==> config.mk <==
export PLATFORM = asap7
export DESIGN_NAME = stream_consumer_flat
export DESIGN_NICKNAME = d
export VERILOG_FILES = /design/src/rtl/stream_consumer_if.sv /design/src/rtl/stream_consumer.sv /design/src/flat_wrapper.sv
export SDC_FILE = /design/constraint.sdc
export NUM_CORES = 1
export LEC_CHECK = 0
export ABC_AREA = 1
export ABC_CLOCK_PERIOD_IN_PS = 977
export BUFFER_PORTS_ARGS = -buffer_cell BUFx2_ASAP7_75t_R
export CAP_MARGIN = 0
export CELL_PAD_IN_SITES_DETAIL_PLACEMENT = 0
export CELL_PAD_IN_SITES_GLOBAL_PLACEMENT = 1
export CORE_MARGIN = 1
export CORE_UTILIZATION = 45
export CORNER = TC
export CTS_CLUSTER_DIAMETER = 10
export DETAILED_ROUTE_END_ITERATION = 16
export GPL_TIMING_DRIVEN = 0
export PLACE_DENSITY_LB_ADDON = 0.1
export SYNTH_ARGS = -nofsm -noshare
export SYNTH_HDL_FRONTEND = slang
export SYNTH_SLANG_ARGS = --single-unit
==> constraint.sdc <==
# times in ps, capacitances in fF
create_clock -name clk -period 977 [get_ports clk]
set_input_delay 0 -clock clk [delete_from_list [all_inputs] [get_ports clk]]
set_output_delay 0 -clock clk [all_outputs]
set_load 1 [all_outputs]
==> src/rtl/stream_consumer_if.sv <==
// Dual-lane address/id stream with flush, plus the single retire port.
// master drives lanes/flush/ready; slave is the consumer.
`ifndef ADDRESS_WIDTH
`define ADDRESS_WIDTH 32
`endif
`ifndef ID_WIDTH
`define ID_WIDTH 8
`endif

interface stream_consumer_if #(
  parameter int CNT_WIDTH = 16
);
  logic                      in_valid_1;
  logic                      in_valid_2;
  logic [`ADDRESS_WIDTH-1:0] in_address_1;
  logic [`ADDRESS_WIDTH-1:0] in_address_2;
  logic [`ID_WIDTH-1:0]      in_id_1;
  logic [`ID_WIDTH-1:0]      in_id_2;
  logic                      out_stall_1;
  logic                      out_stall_2;
  logic                      flush_1;
  logic                      flush_2;
  logic [`ID_WIDTH-1:0]      flush_id_1;
  logic [`ID_WIDTH-1:0]      flush_id_2;
  logic                      retire_ready;
  logic                      retire_valid;
  logic                      retire_lane;
  logic [`ADDRESS_WIDTH-1:0] retire_address;
  logic [`ID_WIDTH-1:0]      retire_id;
  logic [CNT_WIDTH-1:0]      retire_count;
  logic [CNT_WIDTH-1:0]      squash_count_1;
  logic [CNT_WIDTH-1:0]      squash_count_2;

  modport master (
    output in_valid_1, in_valid_2,
    output in_address_1, in_address_2,
    output in_id_1, in_id_2,
    output flush_1, flush_2,
    output flush_id_1, flush_id_2,
    output retire_ready,
    input  out_stall_1, out_stall_2,
    input  retire_valid, retire_lane,
    input  retire_address, retire_id,
    input  retire_count,
    input  squash_count_1, squash_count_2
  );

  modport slave (
    input  in_valid_1, in_valid_2,
    input  in_address_1, in_address_2,
    input  in_id_1, in_id_2,
    input  flush_1, flush_2,
    input  flush_id_1, flush_id_2,
    input  retire_ready,
    output out_stall_1, out_stall_2,
    output retire_valid, retire_lane,
    output retire_address, retire_id,
    output retire_count,
    output squash_count_1, squash_count_2
  );
endinterface

==> src/rtl/stream_consumer.sv <==
// Per-lane FIFOs with id flush, one registered global stall,
// and a round-robin show-ahead retire port.
module stream_consumer #(
  parameter int DEPTH     = 4,
  parameter int CNT_WIDTH = 16
) (
  input  logic        clk,
  input  logic        reset,
  stream_consumer_if.slave s
);
  localparam int AW = `ADDRESS_WIDTH;
  localparam int IW = `ID_WIDTH;
  localparam int PW = $clog2(DEPTH);

  logic [AW-1:0] addr_q [2][DEPTH];
  logic [IW-1:0] id_q   [2][DEPTH];
  logic          live_q [2][DEPTH];
  logic          live_d [2][DEPTH];
  logic [PW-1:0] rp_q   [2];
  logic [PW-1:0] wp_q   [2];
  logic [PW:0]   occ_q  [2];
  logic [PW:0]   occ_d  [2];
  logic [CNT_WIDTH-1:0] sq_q [2];
  logic [CNT_WIDTH-1:0] sq_d [2];
  logic [CNT_WIDTH-1:0] rcnt_q;
  logic stall_q, rr_q, lock_q, lsel_q;

  logic          in_v  [2];
  logic [AW-1:0] in_a  [2];
  logic [IW-1:0] in_id [2];
  logic          fl    [2];
  logic [IW-1:0] fl_id [2];

  assign in_v[0]  = s.in_valid_1;
  assign in_v[1]  = s.in_valid_2;
  assign in_a[0]  = s.in_address_1;
  assign in_a[1]  = s.in_address_2;
  assign in_id[0] = s.in_id_1;
  assign in_id[1] = s.in_id_2;
  assign fl[0]    = s.flush_1;
  assign fl[1]    = s.flush_2;
  assign fl_id[0] = s.flush_id_1;
  assign fl_id[1] = s.flush_id_2;

  logic elig [2];
  logic dead [2];
  logic push [2];
  logic pop  [2];
  logic hit  [2];
  logic sel, rvalid, fire, stall_d;

  always_comb begin
    for (int n = 0; n < 2; n++) begin
      elig[n] = (|occ_q[n]) && live_q[n][rp_q[n]];
      dead[n] = (|occ_q[n]) && !live_q[n][rp_q[n]];
      push[n] = in_v[n] && !stall_q;
      hit[n]  = fl[n] && (in_id[n] == fl_id[n]);
    end
  end

  // A word held under back-pressure keeps its lane until taken
  always_comb begin
    if (lock_q && elig[lsel_q])
      sel = lsel_q;
    else if (elig[0] && elig[1])
      sel = rr_q;
    else
      sel = elig[1];
    rvalid = elig[0] || elig[1];
    fire   = rvalid && s.retire_ready;
    pop[0] = dead[0] || (fire && !sel);
    pop[1] = dead[1] || (fire && sel);
  end

  always_comb begin
    for (int n = 0; n < 2; n++) begin
      sq_d[n] = sq_q[n];
      for (int i = 0; i < DEPTH; i++) begin
        live_d[n][i] = live_q[n][i];
        if (fl[n] && live_q[n][i]
            && ({1'b0, PW'(i) - rp_q[n]} < occ_q[n])
            && (id_q[n][i] == fl_id[n])
            && !(pop[n] && (PW'(i) == rp_q[n]))) begin
          live_d[n][i] = 1'b0;
          sq_d[n] = sq_d[n] + CNT_WIDTH'(1);
        end
      end
      if (push[n] && hit[n])
        sq_d[n] = sq_d[n] + CNT_WIDTH'(1);
      occ_d[n] = occ_q[n] + (PW+1)'(push[n])
                 - (PW+1)'(pop[n]);
    end
    stall_d = (occ_d[0] == (PW+1)'(DEPTH))
           || (occ_d[1] == (PW+1)'(DEPTH));
  end

  always_ff @(posedge clk) begin
    for (int n = 0; n < 2; n++)
      if (push[n]) begin
        addr_q[n][wp_q[n]] <= in_a[n];
        id_q[n][wp_q[n]]   <= in_id[n];
      end
  end

  always_ff @(posedge clk) begin
    if (!reset) begin
      for (int n = 0; n < 2; n++) begin
        for (int i = 0; i < DEPTH; i++)
          live_q[n][i] <= 1'b0;
        rp_q[n]  <= '0;
        wp_q[n]  <= '0;
        occ_q[n] <= '0;
        sq_q[n]  <= '0;
      end
      rcnt_q  <= '0;
      stall_q <= 1'b0;
      rr_q    <= 1'b0;
      lock_q  <= 1'b0;
      lsel_q  <= 1'b0;
    end else begin
      for (int n = 0; n < 2; n++) begin
        for (int i = 0; i < DEPTH; i++)
          live_q[n][i] <= live_d[n][i];
        if (push[n]) begin
          live_q[n][wp_q[n]] <= !hit[n];
          wp_q[n] <= wp_q[n] + PW'(1);
        end
        if (pop[n])
          rp_q[n] <= rp_q[n] + PW'(1);
        occ_q[n] <= occ_d[n];
        sq_q[n]  <= sq_d[n];
      end
      if (fire) begin
        rcnt_q <= rcnt_q + CNT_WIDTH'(1);
        rr_q   <= !sel;
      end
      stall_q <= stall_d;
      lock_q  <= rvalid && !s.retire_ready;
      lsel_q  <= sel;
    end
  end

  assign s.out_stall_1    = stall_q;
  assign s.out_stall_2    = stall_q;
  assign s.retire_valid   = rvalid;
  assign s.retire_lane    = sel;
  assign s.retire_address = addr_q[sel][rp_q[sel]];
  assign s.retire_id      = id_q[sel][rp_q[sel]];
  assign s.retire_count   = rcnt_q;
  assign s.squash_count_1 = sq_q[0];
  assign s.squash_count_2 = sq_q[1];
endmodule

==> src/flat_wrapper.sv <==
// flat-port wrapper written by rule: the top's interface ports become plain ports
module stream_consumer_flat 
#(
  parameter int DEPTH     = 4,
  parameter int CNT_WIDTH = 16
)
  (clk, reset, s_in_valid_1, s_in_valid_2, s_in_address_1, s_in_address_2, s_in_id_1, s_in_id_2, s_flush_1, s_flush_2, s_flush_id_1, s_flush_id_2, s_retire_ready, s_out_stall_1, s_out_stall_2, s_retire_valid, s_retire_lane, s_retire_address, s_retire_id, s_retire_count, s_squash_count_1, s_squash_count_2);
  stream_consumer_if #(.CNT_WIDTH(CNT_WIDTH)) s_i ();
  input  logic clk;
  input  logic reset;
  input wire logic [$bits(s_i.in_valid_1)-1:0] s_in_valid_1;
  input wire logic [$bits(s_i.in_valid_2)-1:0] s_in_valid_2;
  input wire logic [$bits(s_i.in_address_1)-1:0] s_in_address_1;
  input wire logic [$bits(s_i.in_address_2)-1:0] s_in_address_2;
  input wire logic [$bits(s_i.in_id_1)-1:0] s_in_id_1;
  input wire logic [$bits(s_i.in_id_2)-1:0] s_in_id_2;
  input wire logic [$bits(s_i.flush_1)-1:0] s_flush_1;
  input wire logic [$bits(s_i.flush_2)-1:0] s_flush_2;
  input wire logic [$bits(s_i.flush_id_1)-1:0] s_flush_id_1;
  input wire logic [$bits(s_i.flush_id_2)-1:0] s_flush_id_2;
  input wire logic [$bits(s_i.retire_ready)-1:0] s_retire_ready;
  output wire logic [$bits(s_i.out_stall_1)-1:0] s_out_stall_1;
  output wire logic [$bits(s_i.out_stall_2)-1:0] s_out_stall_2;
  output wire logic [$bits(s_i.retire_valid)-1:0] s_retire_valid;
  output wire logic [$bits(s_i.retire_lane)-1:0] s_retire_lane;
  output wire logic [$bits(s_i.retire_address)-1:0] s_retire_address;
  output wire logic [$bits(s_i.retire_id)-1:0] s_retire_id;
  output wire logic [$bits(s_i.retire_count)-1:0] s_retire_count;
  output wire logic [$bits(s_i.squash_count_1)-1:0] s_squash_count_1;
  output wire logic [$bits(s_i.squash_count_2)-1:0] s_squash_count_2;
  assign s_i.in_valid_1 = s_in_valid_1;
  assign s_i.in_valid_2 = s_in_valid_2;
  assign s_i.in_address_1 = s_in_address_1;
  assign s_i.in_address_2 = s_in_address_2;
  assign s_i.in_id_1 = s_in_id_1;
  assign s_i.in_id_2 = s_in_id_2;
  assign s_i.flush_1 = s_flush_1;
  assign s_i.flush_2 = s_flush_2;
  assign s_i.flush_id_1 = s_flush_id_1;
  assign s_i.flush_id_2 = s_flush_id_2;
  assign s_i.retire_ready = s_retire_ready;
  assign s_out_stall_1 = s_i.out_stall_1;
  assign s_out_stall_2 = s_i.out_stall_2;
  assign s_retire_valid = s_i.retire_valid;
  assign s_retire_lane = s_i.retire_lane;
  assign s_retire_address = s_i.retire_address;
  assign s_retire_id = s_i.retire_id;
  assign s_retire_count = s_i.retire_count;
  assign s_squash_count_1 = s_i.squash_count_1;
  assign s_squash_count_2 = s_i.squash_count_2;
  stream_consumer #(.DEPTH(DEPTH), .CNT_WIDTH(CNT_WIDTH)) u_core (.clk(clk), .reset(reset), .s(s_i));
endmodule
==> impl_metrics.csv, run 1 <==
group,metric,value,unit
synth,async_flop_share,0,
synth,synth_ff_type,"DFFHQNx1",
clocking,insertion_delay,106,ps
synth,syn_area,371,um^2
placement,dpl.cell_count,3498,
synth,synth_area_leaders,"DFFHQNx1, NOR2x1, AO21x1",
critical_path,path_max_fanout,10,
die,core-area,811,um^2
placement,place_congestion,0.597,
route,first_pass_iters,4,
clocking,ctsLongestPathBuffers,3,
placement,hpwl,7630,um
clocking,cts_tree,"done",
synth,ys_warn_count,1,
timing,drv_slew,0,
layout,fillCellCount,4412,
layout,diodes,0,
timing,maxSlewHeadroom,0.554,
timing,fin_hold_ws,3.65,ps
timing,fmax,1290,MHz
route,totalWireLength,10100,um
power_and_ir_drop,finalPower,2870,uW
route,antenna_left,0,
synth,synth_top_area_share,0.310,
die,die_w,30.7,um
clocking,cts_resized,0,
global_routing,grt_pass1_vias,27700,
global_routing,grtUsageTotal,0.127,
placement,port_buffers,179,
clocking,cts-root-buf,"BUFx8",
clocking,ctsHtreeMaxLevel,1,
synth,synth.distinct_cells,43,
synth,yosys-top-cells-count,"NOR2x1, DFFHQNx1, AO21x1, INVx1, NAND2x1",
synth,yosys_register_bits,394,
global_routing,grt_max_degree,25,
timing,max_slew.worst_pin.slew,143,ps
route,wire_per_inst,2.47,um
critical_path,startpoint_type,"flip-flop",
die,rows,105,
critical_path,worstPathRequired,1062,ps
clocking,numCtsBuffers,27,
hold_path,hp-class,"primary input to flip-flop",
synth,synth_cells,3056,
timing,fin_setup_tns,0,ps
layout,final_area,443,um^2
synth,synth_most_common_cell,"NOR2x1",
clocking,clkTransAtPathRegs,19,ps
power_and_ir_drop,powerDensity,6470,mW/mm^2
layout,instances_no_fill,4077,
route,viasPerCell,7.17,
critical_path,endpoint_kind,"flip-flop",
placement,placed_area,391,um^2
synth,ys_seq_area_frac,0.310,
power_and_ir_drop,leakagePower,0.383,uW
critical_path,critical_path_class,"flip-flop to flip-flop",
power_and_ir_drop,ir_drop,0.00311,V
synth,yosysTopAreaCell,"DFFHQNx1",
timing,layout_min_cycle_time,775,ps
die,fp.dieArea,942,um^2
route,route.vias.total,29200,
layout,syn_to_final_growth,19.6,%
route,drtIter0Drc,449,
die,ioPinCount,195,
run,cap_violations,0,
global_routing,grt_overflow,0,
route,route.detailed.drc,0,
timing,hold_viol,0,
die,initial_core_util,0.457,
status,status,"finished, final reports clean",
global_routing,grt_pass1_wl,15100,um
timing,rsz0062_at_grt,"no",
timing,fin_crit_sh,0.794,
layout,final_nets,3898,
layout,drive_above_1_share,0.371,
timing,skew,14.5,ps
clocking,cts_sinks,394,
die,die_y,30.7,um
critical_path,cp_data_arrival_time,860,ps
timing,setup_viol,0,
synth,syn_area_per_cell,0.121,um^2
synth,syn_nets,3161,
flip-flops by register name, indices dropped and copies added (netlist names):
register,flops
u_core.addr_q,256
u_core.id_q,64
u_core.sq_q,32
u_core.s.retire_count,16
u_core.live_q,8
u_core.occ_q,6
u_core.rp_q,4
u_core.wp_q,4
u_core.lock_q,1
u_core.lsel_q,1
u_core.rr_q,1
u_core.s.out_stall_1,1
path summary, 6_finish.rpt:
check | slack [ps] | cells after the start | start | endpoint
worst max-delay path | 202 | 26 | u_core.rp_q[0][0]$_SDFFCE_PN0P_ | u_core.sq_q[0][31]$_SDFF_PN0_
worst min-delay path | 4 | 7 | s_in_address_1[25] | u_core.addr_q[0][121]$_DFFE_PP_
worst max register to register | 202 | 26 | u_core.rp_q[0][0]$_SDFFCE_PN0P_ | u_core.sq_q[0][31]$_SDFF_PN0_
worst min register to register | 62 | 1 | u_core.s.retire_count[5]$_SDFFE_PN0P_ | u_core.s.retire_count[5]$_SDFFE_PN0P_
final cells by class:
type	count	area (um^2)	share of cell area
multi-input combinational	2232	231	0.522
clock buffer	38	10.9	0.0245
clock inverter	12	2.57	0.00579
inverter	268	12.1	0.0272
buffer	162	12.3	0.0277
tap	263	7.67	0.0173
sequential	394	115	0.259
timing repair buffer	708	51.6	0.116
worst max-delay path, stage by stage (launching register included):
cell and delay, ps:
DFFHQNx1 62, BUFx6f 29, NOR2x1 14, OAI21x1 20
AOI21x1 24, AOI21x1 19, OAI21x1 34, OAI21x1 60
BUFx4f 45, NOR2x1 17, AOI21x1 25, NOR2x1 25
NAND2x1 18, NOR2x1 25, NAND2x1 19, XNOR2x2 45
NAND3x1 28, NOR2x1 25, NAND2x1 18, NAND2x1 18
NAND2x1 31, NOR2x1 32, NAND2x1 25, XNOR2x2 44
NOR2x1 16, NAND3x1 13, AOI21x1 13
kinds of logic after synthesis:
group                      count (synthesis)  share of synthesized area
buffers and inverters                    430                     0.0657
AOI/OAI and AO/OA                        893                      0.244
DFF                                      394                      0.310
adders and majority gates                  2                    0.00110
and+or+nand+nor                         1170                      0.307
xor gates and xnor gates                 167                     0.0723
cell usage in the layout (no fill, tap or decap), types with 69 or more instances in the layout:
cell,n
NOR2x1,569
NAND3x1,76
AND2x2,69
DFFHQNx1,394
AO21x1,381
NAND2x1,228
XOR2x2,138
BUFx2,860
OAI21x1,178
AND3x1,94
INVx1,257
OA21x2,213
routing by layer:
| layer | wire, um | vias up | global-route usage |
|---|---|---|---|
| M7 | 0 | - | 0 |
| M3 | 5420 | 1307 | 0.295 |
| M5 | 215 | 2 | 0.0159 |
| M1 | - | 11600 | - |
| M4 | 646 | 199 | 0.0204 |
| M6 | 0 | 0 | 0 |
| M2 | 3770 | 16100 | 0.274 |
power by group:
group / switching [uW] / internal [uW]
Sequential: 188 / 847
Clock: 201 / 247
Combinational: 696 / 689
Total: 1090 / 1780
per-stage QoR:
stage,utilization,worst slack (ps)
floorplan,-,280
global placement,0.482,205
detailed placement,0.482,202
CTS,0.546,201
global route,0.546,162
finish,0.546,202
repair_timing:
action / 4_1_cts / 5_1_grt
hold endpoints to repair: 370 / 0
hold buffers: 529 / 0
endpoints found under the setup margin: 0 / 0
setup buffers: 0 / 0
No activity file was read; power rests on OpenSTA's default activity.
==> run 2, diff against run 1 <==
--- a/config.mk
+++ b/config.mk
@@ -6,7 +6,7 @@
 export NUM_CORES = 1
 export LEC_CHECK = 0
 export ABC_AREA = 1
-export ABC_CLOCK_PERIOD_IN_PS = 977
+export ABC_CLOCK_PERIOD_IN_PS = 740
 export BUFFER_PORTS_ARGS = -buffer_cell BUFx2_ASAP7_75t_R
 export CAP_MARGIN = 0
 export CELL_PAD_IN_SITES_DETAIL_PLACEMENT = 0
==> constraint.sdc (replaced) <==
# times in ps, capacitances in fF
create_clock -name clk -period 740 [get_ports clk]
set_input_delay 0 -clock clk [delete_from_list [all_inputs] [get_ports clk]]
set_output_delay 0 -clock clk [all_outputs]
set_load 1 [all_outputs]
==> impl_metrics.csv, run 2 (same netlist as run 1, synthesis figures left out) <==
group,metric,value,unit
status,status,"finished, final reports clean",
critical_path,startpoint_type,"flip-flop",
power_and_ir_drop,powerDensity,8520,mW/mm^2
power_and_ir_drop,ir_drop,0.00411,V
layout,drive_above_1_share,0.377,
critical_path,cp_data_arrival_time,805,ps
global_routing,grt_max_degree,25,
timing,setup_viol,0,
global_routing,grt_pass1_vias,27800,
critical_path,worstPathRequired,826,ps
route,route.detailed.drc,0,
layout,diodes,0,
placement,port_buffers,179,
timing,fmax,1390,MHz
timing,fin_hold_ws,3.44,ps
layout,fillCellCount,4418,
die,die_y,30.7,um
layout,multi_input_area,232,um^2
global_routing,grt_overflow,0,
route,wire_per_inst,2.46,um
global_routing,top_usage_layer,"M3",
clocking,insertion_delay,106,ps
layout,mostFrequentLayoutCells,"BUFx2, NOR2x1, DFFHQNx1",
layout,final_util,0.550,
critical_path,reg2reg_from,"u_core.rp_q[0][0]$_SDFFCE_PN0P_",
route,wl_m3,5450,um
critical_path,critical_path_class,"flip-flop to flip-flop",
timing,setup_slack,21.9,ps
die,rows,105,
layout,final_area,446,um^2
timing,hold_viol,0,
placement,placed_area,391,um^2
timing,fin_crit_sh,0.970,
placement,hpwl,7630,um
route,wl_m4,658,um
clocking,ctsLongestPathBuffers,3,
die,core-area,811,um^2
critical_path,endpoint_kind,"flip-flop",
hold_path,worst_hold_startpoint,"s_in_address_1[25]",
timing,max_slew.worst_pin.slew,142,ps
hold_path,hp-class,"primary input to flip-flop",
global_routing,gr-usage-m2,0.275,
global_routing,globalRoutem4Util,0.0204,
route,first_pass_iters,4,
run,cap_violations,0,
die,ioPinCount,195,
global_routing,grt_pass1_wl,15100,um
route,route.vias.total,29300,
critical_path,cp-startpoint,"u_core.rp_q[0][0]$_SDFFCE_PN0P_",
clocking,ctsHtreeMaxLevel,1,
clocking,cts-root-buf,"BUFx8",
layout,seqCellArea,115,um^2
power_and_ir_drop,leakagePower,0.389,uW
die,fp.dieArea,942,um^2
route,viasPerCell,7.16,
clocking,cts_tree,"done",
timing,drv_slew,0,
route,drtIter0Drc,430,
timing,rsz0062_at_grt,"yes",
timing,layout_min_cycle_time,718,ps
global_routing,use_m3,0.296,
critical_path,path_max_fanout,10,
layout,syn_to_final_growth,20.4,%
timing,skew,14.2,ps
global_routing,grtUsageTotal,0.127,
layout,layout_commonest_cell,"BUFx2",
timing,fin_setup_tns,0,ps
clocking,cts_sinks,394,
route,wirelength_m2,3770,um
clocking,clkTransAtPathRegs,20,ps
layout,largest_reg_flops,256,
clocking,numCtsBuffers,27,
route,totalWireLength,10100,um
placement,place_congestion,0.597,
route,antenna_left,0,
placement,dpl_worst_slack,-35.1,ps
timing,maxSlewHeadroom,0.555,
die,die_w,30.7,um
die,initial_core_util,0.457,
layout,final_nets,3921,
==> run 2: worst paths after layout <==
| path | end | slack [ps] | cells after the start |
|---|---|---|---|
| max | u_core.sq_q[0][28]$_SDFF_PN0_ | 22 | 25 |
| min | u_core.addr_q[0][121]$_DFFE_PP_ | 3 | 7 |
| max reg2reg | u_core.sq_q[0][28]$_SDFF_PN0_ | 22 | 25 |
| min reg2reg | u_core.s.retire_count[5]$_SDFFE_PN0P_ | 62 | 1 |
==> run 2: per-layer routing <==
layer,share of wire,vias to the layer above
M1,-,11600
M2,0.37,16200
M3,0.54,1326
M4,0.065,192
M5,0.021,0
M6,0,0
M7,0,-
==> run 2: through the flow <==
stage,total power (uW),cells
finish,3800,4100
global route,3920,4100
CTS,3790,4087
detailed placement,3090,3498
global placement,3080,3498
floorplan,2720,3056
==> run 2: layout make-up <==
class | instances | share of cell area
plain buffers | 162 | 0.0276
clock buffers | 38 | 0.0244
clock inverters | 12 | 0.00575
inverters | 268 | 0.0271
multi-input cells | 2232 | 0.520
flip-flops and latches | 394 | 0.258
well taps | 263 | 0.0172
repair buffers | 731 | 0.121
==> run 2: repair_timing <==
item | in CTS | in global routing
pin swaps | 7 | 6
endpoints found under the hold margin | 370 | 0
setup buffers | 10 | 13
hold buffers | 529 | 0
resized for setup | 3 | 8
endpoints found under the setup margin | 10 | 10
==> run 2: where the power goes <==
group          internal, uW  total, uW  switching, uW
Clock                   326        591            265
Combinational           922       1850            922
Sequential             1120       1370            249
Total                  2370       3800           1440
==> run 2: worst max-delay path, cell delays in order (launching register included) <==
cell      delay [ps]
DFFHQNx1          62
BUFx6f            29
NOR2x1            14
OAI21x1           20
AOI21x1           24
AOI21x1           19
OAI21x1           23
OAI21x1           23
BUFx6f            24
BUFx4f            30
NOR2x1            17
AOI21x1           25
NOR2x1            22
BUFx3             24
NAND3x1           12
NAND2x1           31
NAND3x1           29
NOR2x1            20
XOR2x2            49
NOR2x1            25
XOR2x2            46
NOR2x1            21
NAND3x1           31
NOR3x1            27
XOR2x2            33
NOR2x1            10
==> run 3, diff against run 2 <==
--- a/config.mk
+++ b/config.mk
@@ -6,7 +6,7 @@
 export NUM_CORES = 1
 export LEC_CHECK = 0
 export ABC_AREA = 1
-export ABC_CLOCK_PERIOD_IN_PS = 740
+export ABC_CLOCK_PERIOD_IN_PS = 810
 export BUFFER_PORTS_ARGS = -buffer_cell BUFx2_ASAP7_75t_R
 export CAP_MARGIN = 0
 export CELL_PAD_IN_SITES_DETAIL_PLACEMENT = 0
==> constraint.sdc (replaced) <==
# times in ps, capacitances in fF
create_clock -name clk -period 810 [get_ports clk]
set_input_delay 0 -clock clk [delete_from_list [all_inputs] [get_ports clk]]
set_output_delay 0 -clock clk [all_outputs]
set_load 1 [all_outputs]
==> impl_metrics.csv, run 3 (same netlist as run 1, synthesis figures left out) <==
group,metric,value,unit
critical_path,cp_data_arrival_time,846,ps
critical_path,ff2ff_setup_slack,50,ps
layout,instances_no_fill,4081,
timing,fin_setup_tns,0,ps
critical_path,critical_path_class,"flip-flop to flip-flop",
hold_path,hp-class,"primary input to flip-flop",
timing,maxSlewHeadroom,0.564,
placement,dpl_worst_slack,34.9,ps
clocking,cts_sinks,394,
die,die_w,30.7,um
layout,fillCellCount,4414,
clocking,numCtsBuffers,27,
die,die_y,30.7,um
clocking,clkTransAtPathRegs,22,ps
placement,hpwl,7630,um
route,wl_m4,645,um
global_routing,grt_pass1_vias,27700,
critical_path,worstPathCellList,"BUFx3, AND3x1, INVx1, OAI21x1, AOI21x1, OAI21x1, AOI21x1, NAND2x2, NAND3x1, AOI21x1, NAND3x1, NOR2x2, INVx4, NOR3x2, NAND2x2, OAI21x1, NAND2x1, NOR3x1, XOR2x2, NOR3x1, XOR2x2, NOR2x2",
timing,skew,13.9,ps
route,wirelength_m2,3780,um
die,core-area,811,um^2
die,initial_core_util,0.457,
timing,layout_min_cycle_time,760,ps
critical_path,cpPeakStageDelay,62,ps
power_and_ir_drop,internal_power,2150,uW
power_and_ir_drop,swShare,0.378,
power_and_ir_drop,ir_drop,0.00375,V
placement,dpl.cell_count,3498,
layout,multi_input_area,231,um^2
timing,setup_slack,50.3,ps
layout,largest_reg_flops,256,
critical_path,critPathTopFamily,"simple AND/OR/NAND/NOR gates",
route,wl_m3,5430,um
timing,drv_slew,0,
critical_path,cpMaxStageDelayCell,"AOI21x1",
route,route.detailed.drc,0,
critical_path,startpoint_type,"flip-flop",
power_and_ir_drop,leakagePower,0.384,uW
route,totalWireLength,10100,um
die,ioPinCount,195,
timing,fin_hold_ws,1.01,ps
route,antenna_left,0,
layout,mostFrequentLayoutCells,"BUFx2, NOR2x1, DFFHQNx1",
power_and_ir_drop,switchingPower,1310,uW
timing,rsz0062_at_grt,"no",
critical_path,critical_path_buf_inv_count,3,
layout,layout_commonest_cell,"BUFx2",
route,first_pass_iters,4,
route,route.vias.total,29300,
timing,fin_crit_sh,0.938,
route,viasPerCell,7.17,
status,status,"finished, final reports clean",
placement,port_buffers,179,
clocking,cts_tree,"done",
die,rows,105,
layout,final_nets,3902,
clocking,insertion_delay,105,ps
global_routing,grt_overflow,0,
layout,drive_above_1_share,0.372,
critical_path,endpoint_kind,"flip-flop",
global_routing,grt_max_degree,25,
layout,diodes,0,
clocking,cts-root-buf,"BUFx8",
power_and_ir_drop,combPwrFrac,0.483,
global_routing,grt_pass1_wl,15100,um
critical_path,worstPathRequired,896,ps
route,wire_per_inst,2.47,um
timing,setup_viol,0,
die,fp.dieArea,942,um^2
run,cap_violations,0,
layout,seqCellArea,115,um^2
clocking,ctsHtreeMaxLevel,1,
timing,fmax,1320,MHz
power_and_ir_drop,finalPower,3460,uW
critical_path,path_max_fanout,8,
timing,max_slew.worst_pin.slew,140,ps
clocking,ctsLongestPathBuffers,3,
timing,hold_viol,0,
global_routing,grtUsageTotal,0.127,
power_and_ir_drop,powerDensity,7800,mW/mm^2
power_and_ir_drop,p_clk_frac,0.156,
power_and_ir_drop,seq_power_share,0.361,
placement,place_congestion,0.597,
layout,syn_to_final_growth,19.7,%
route,drtIter0Drc,383,
## run 3: cell types whose count changed in the layout (fill, tap and decap cells not counted)
cell | previous run | this run
BUFx6f | 9 | 5
NOR2x1 | 567 | 569
INVx1 | 256 | 257
INVx2 | 8 | 7
BUFx3 | 23 | 7
BUFx4f | 4 | 5
NAND2x2 | 14 | 8
NAND2x1 | 222 | 228
NOR2x2 | 14 | 12
## run 3: routing by layer
metal / GRT usage / part of all wire
M7: 0 / 0
M6: 0 / 0.000099
M5: 0.0159 / 0.021
M4: 0.0204 / 0.064
M3: 0.295 / 0.54
M2: 0.274 / 0.38
## run 3: stage by stage
step / cell area [um^2] / util
after floorplan: 371 / -
after global placement: 391 / 0.482
after detailed placement: 391 / 0.482
after CTS: 443 / 0.546
after global routing: 444 / 0.547
final: 444 / 0.547
## run 3: cell type report
cell class              instances  area share
multi-input cells            2232       0.521
flip-flops and latches        394       0.259
repair buffers                712       0.117
plain buffers                 162      0.0277
inverters                     268      0.0272
clock buffers                  38      0.0245
well taps                     263      0.0173
clock inverters                12     0.00578
## run 3: power by group through the flow
stage / Sequential (uW) / Clock, uW / Combinational (uW)
after floorplan: 1240 / 0 / 1250
after global placement: 1260 / 0 / 1550
after detailed placement: 1270 / 0 / 1560
after CTS: 1250 / 544 / 1660
after global routing: 1260 / 561 / 1740
final: 1250 / 541 / 1670
## run 3: worst min-delay path, cell delays in order
cell and delay, ps:
BUFx2 15, BUFx2 17, BUFx2 17, BUFx2 17
BUFx2 17, BUFx2 21, AO21x1 22
## run 3: what timing repair did
item / 4_1_cts / 5_1_grt
hold buffers: 529 / 0
setup endpoints to repair: 0 / 3
endpoints found under the hold margin: 370 / 0
setup buffers: 0 / 4
resized for setup: 0 / 0
## run 3: final timing paths
path | from | end | cells past startpoint
worst max register to register | u_core.occ_q[0][4]$_SDFF_PN0_ | u_core.sq_q[0][12]$_SDFF_PN0_ | 22
worst min-delay path | s_in_address_1[25] | u_core.addr_q[0][121]$_DFFE_PP_ | 7
worst max-delay path | u_core.occ_q[0][4]$_SDFF_PN0_ | u_core.sq_q[0][12]$_SDFF_PN0_ | 22
worst min register to register | u_core.s.retire_count[5]$_SDFFE_PN0P_ | u_core.s.retire_count[5]$_SDFFE_PN0P_ | 1
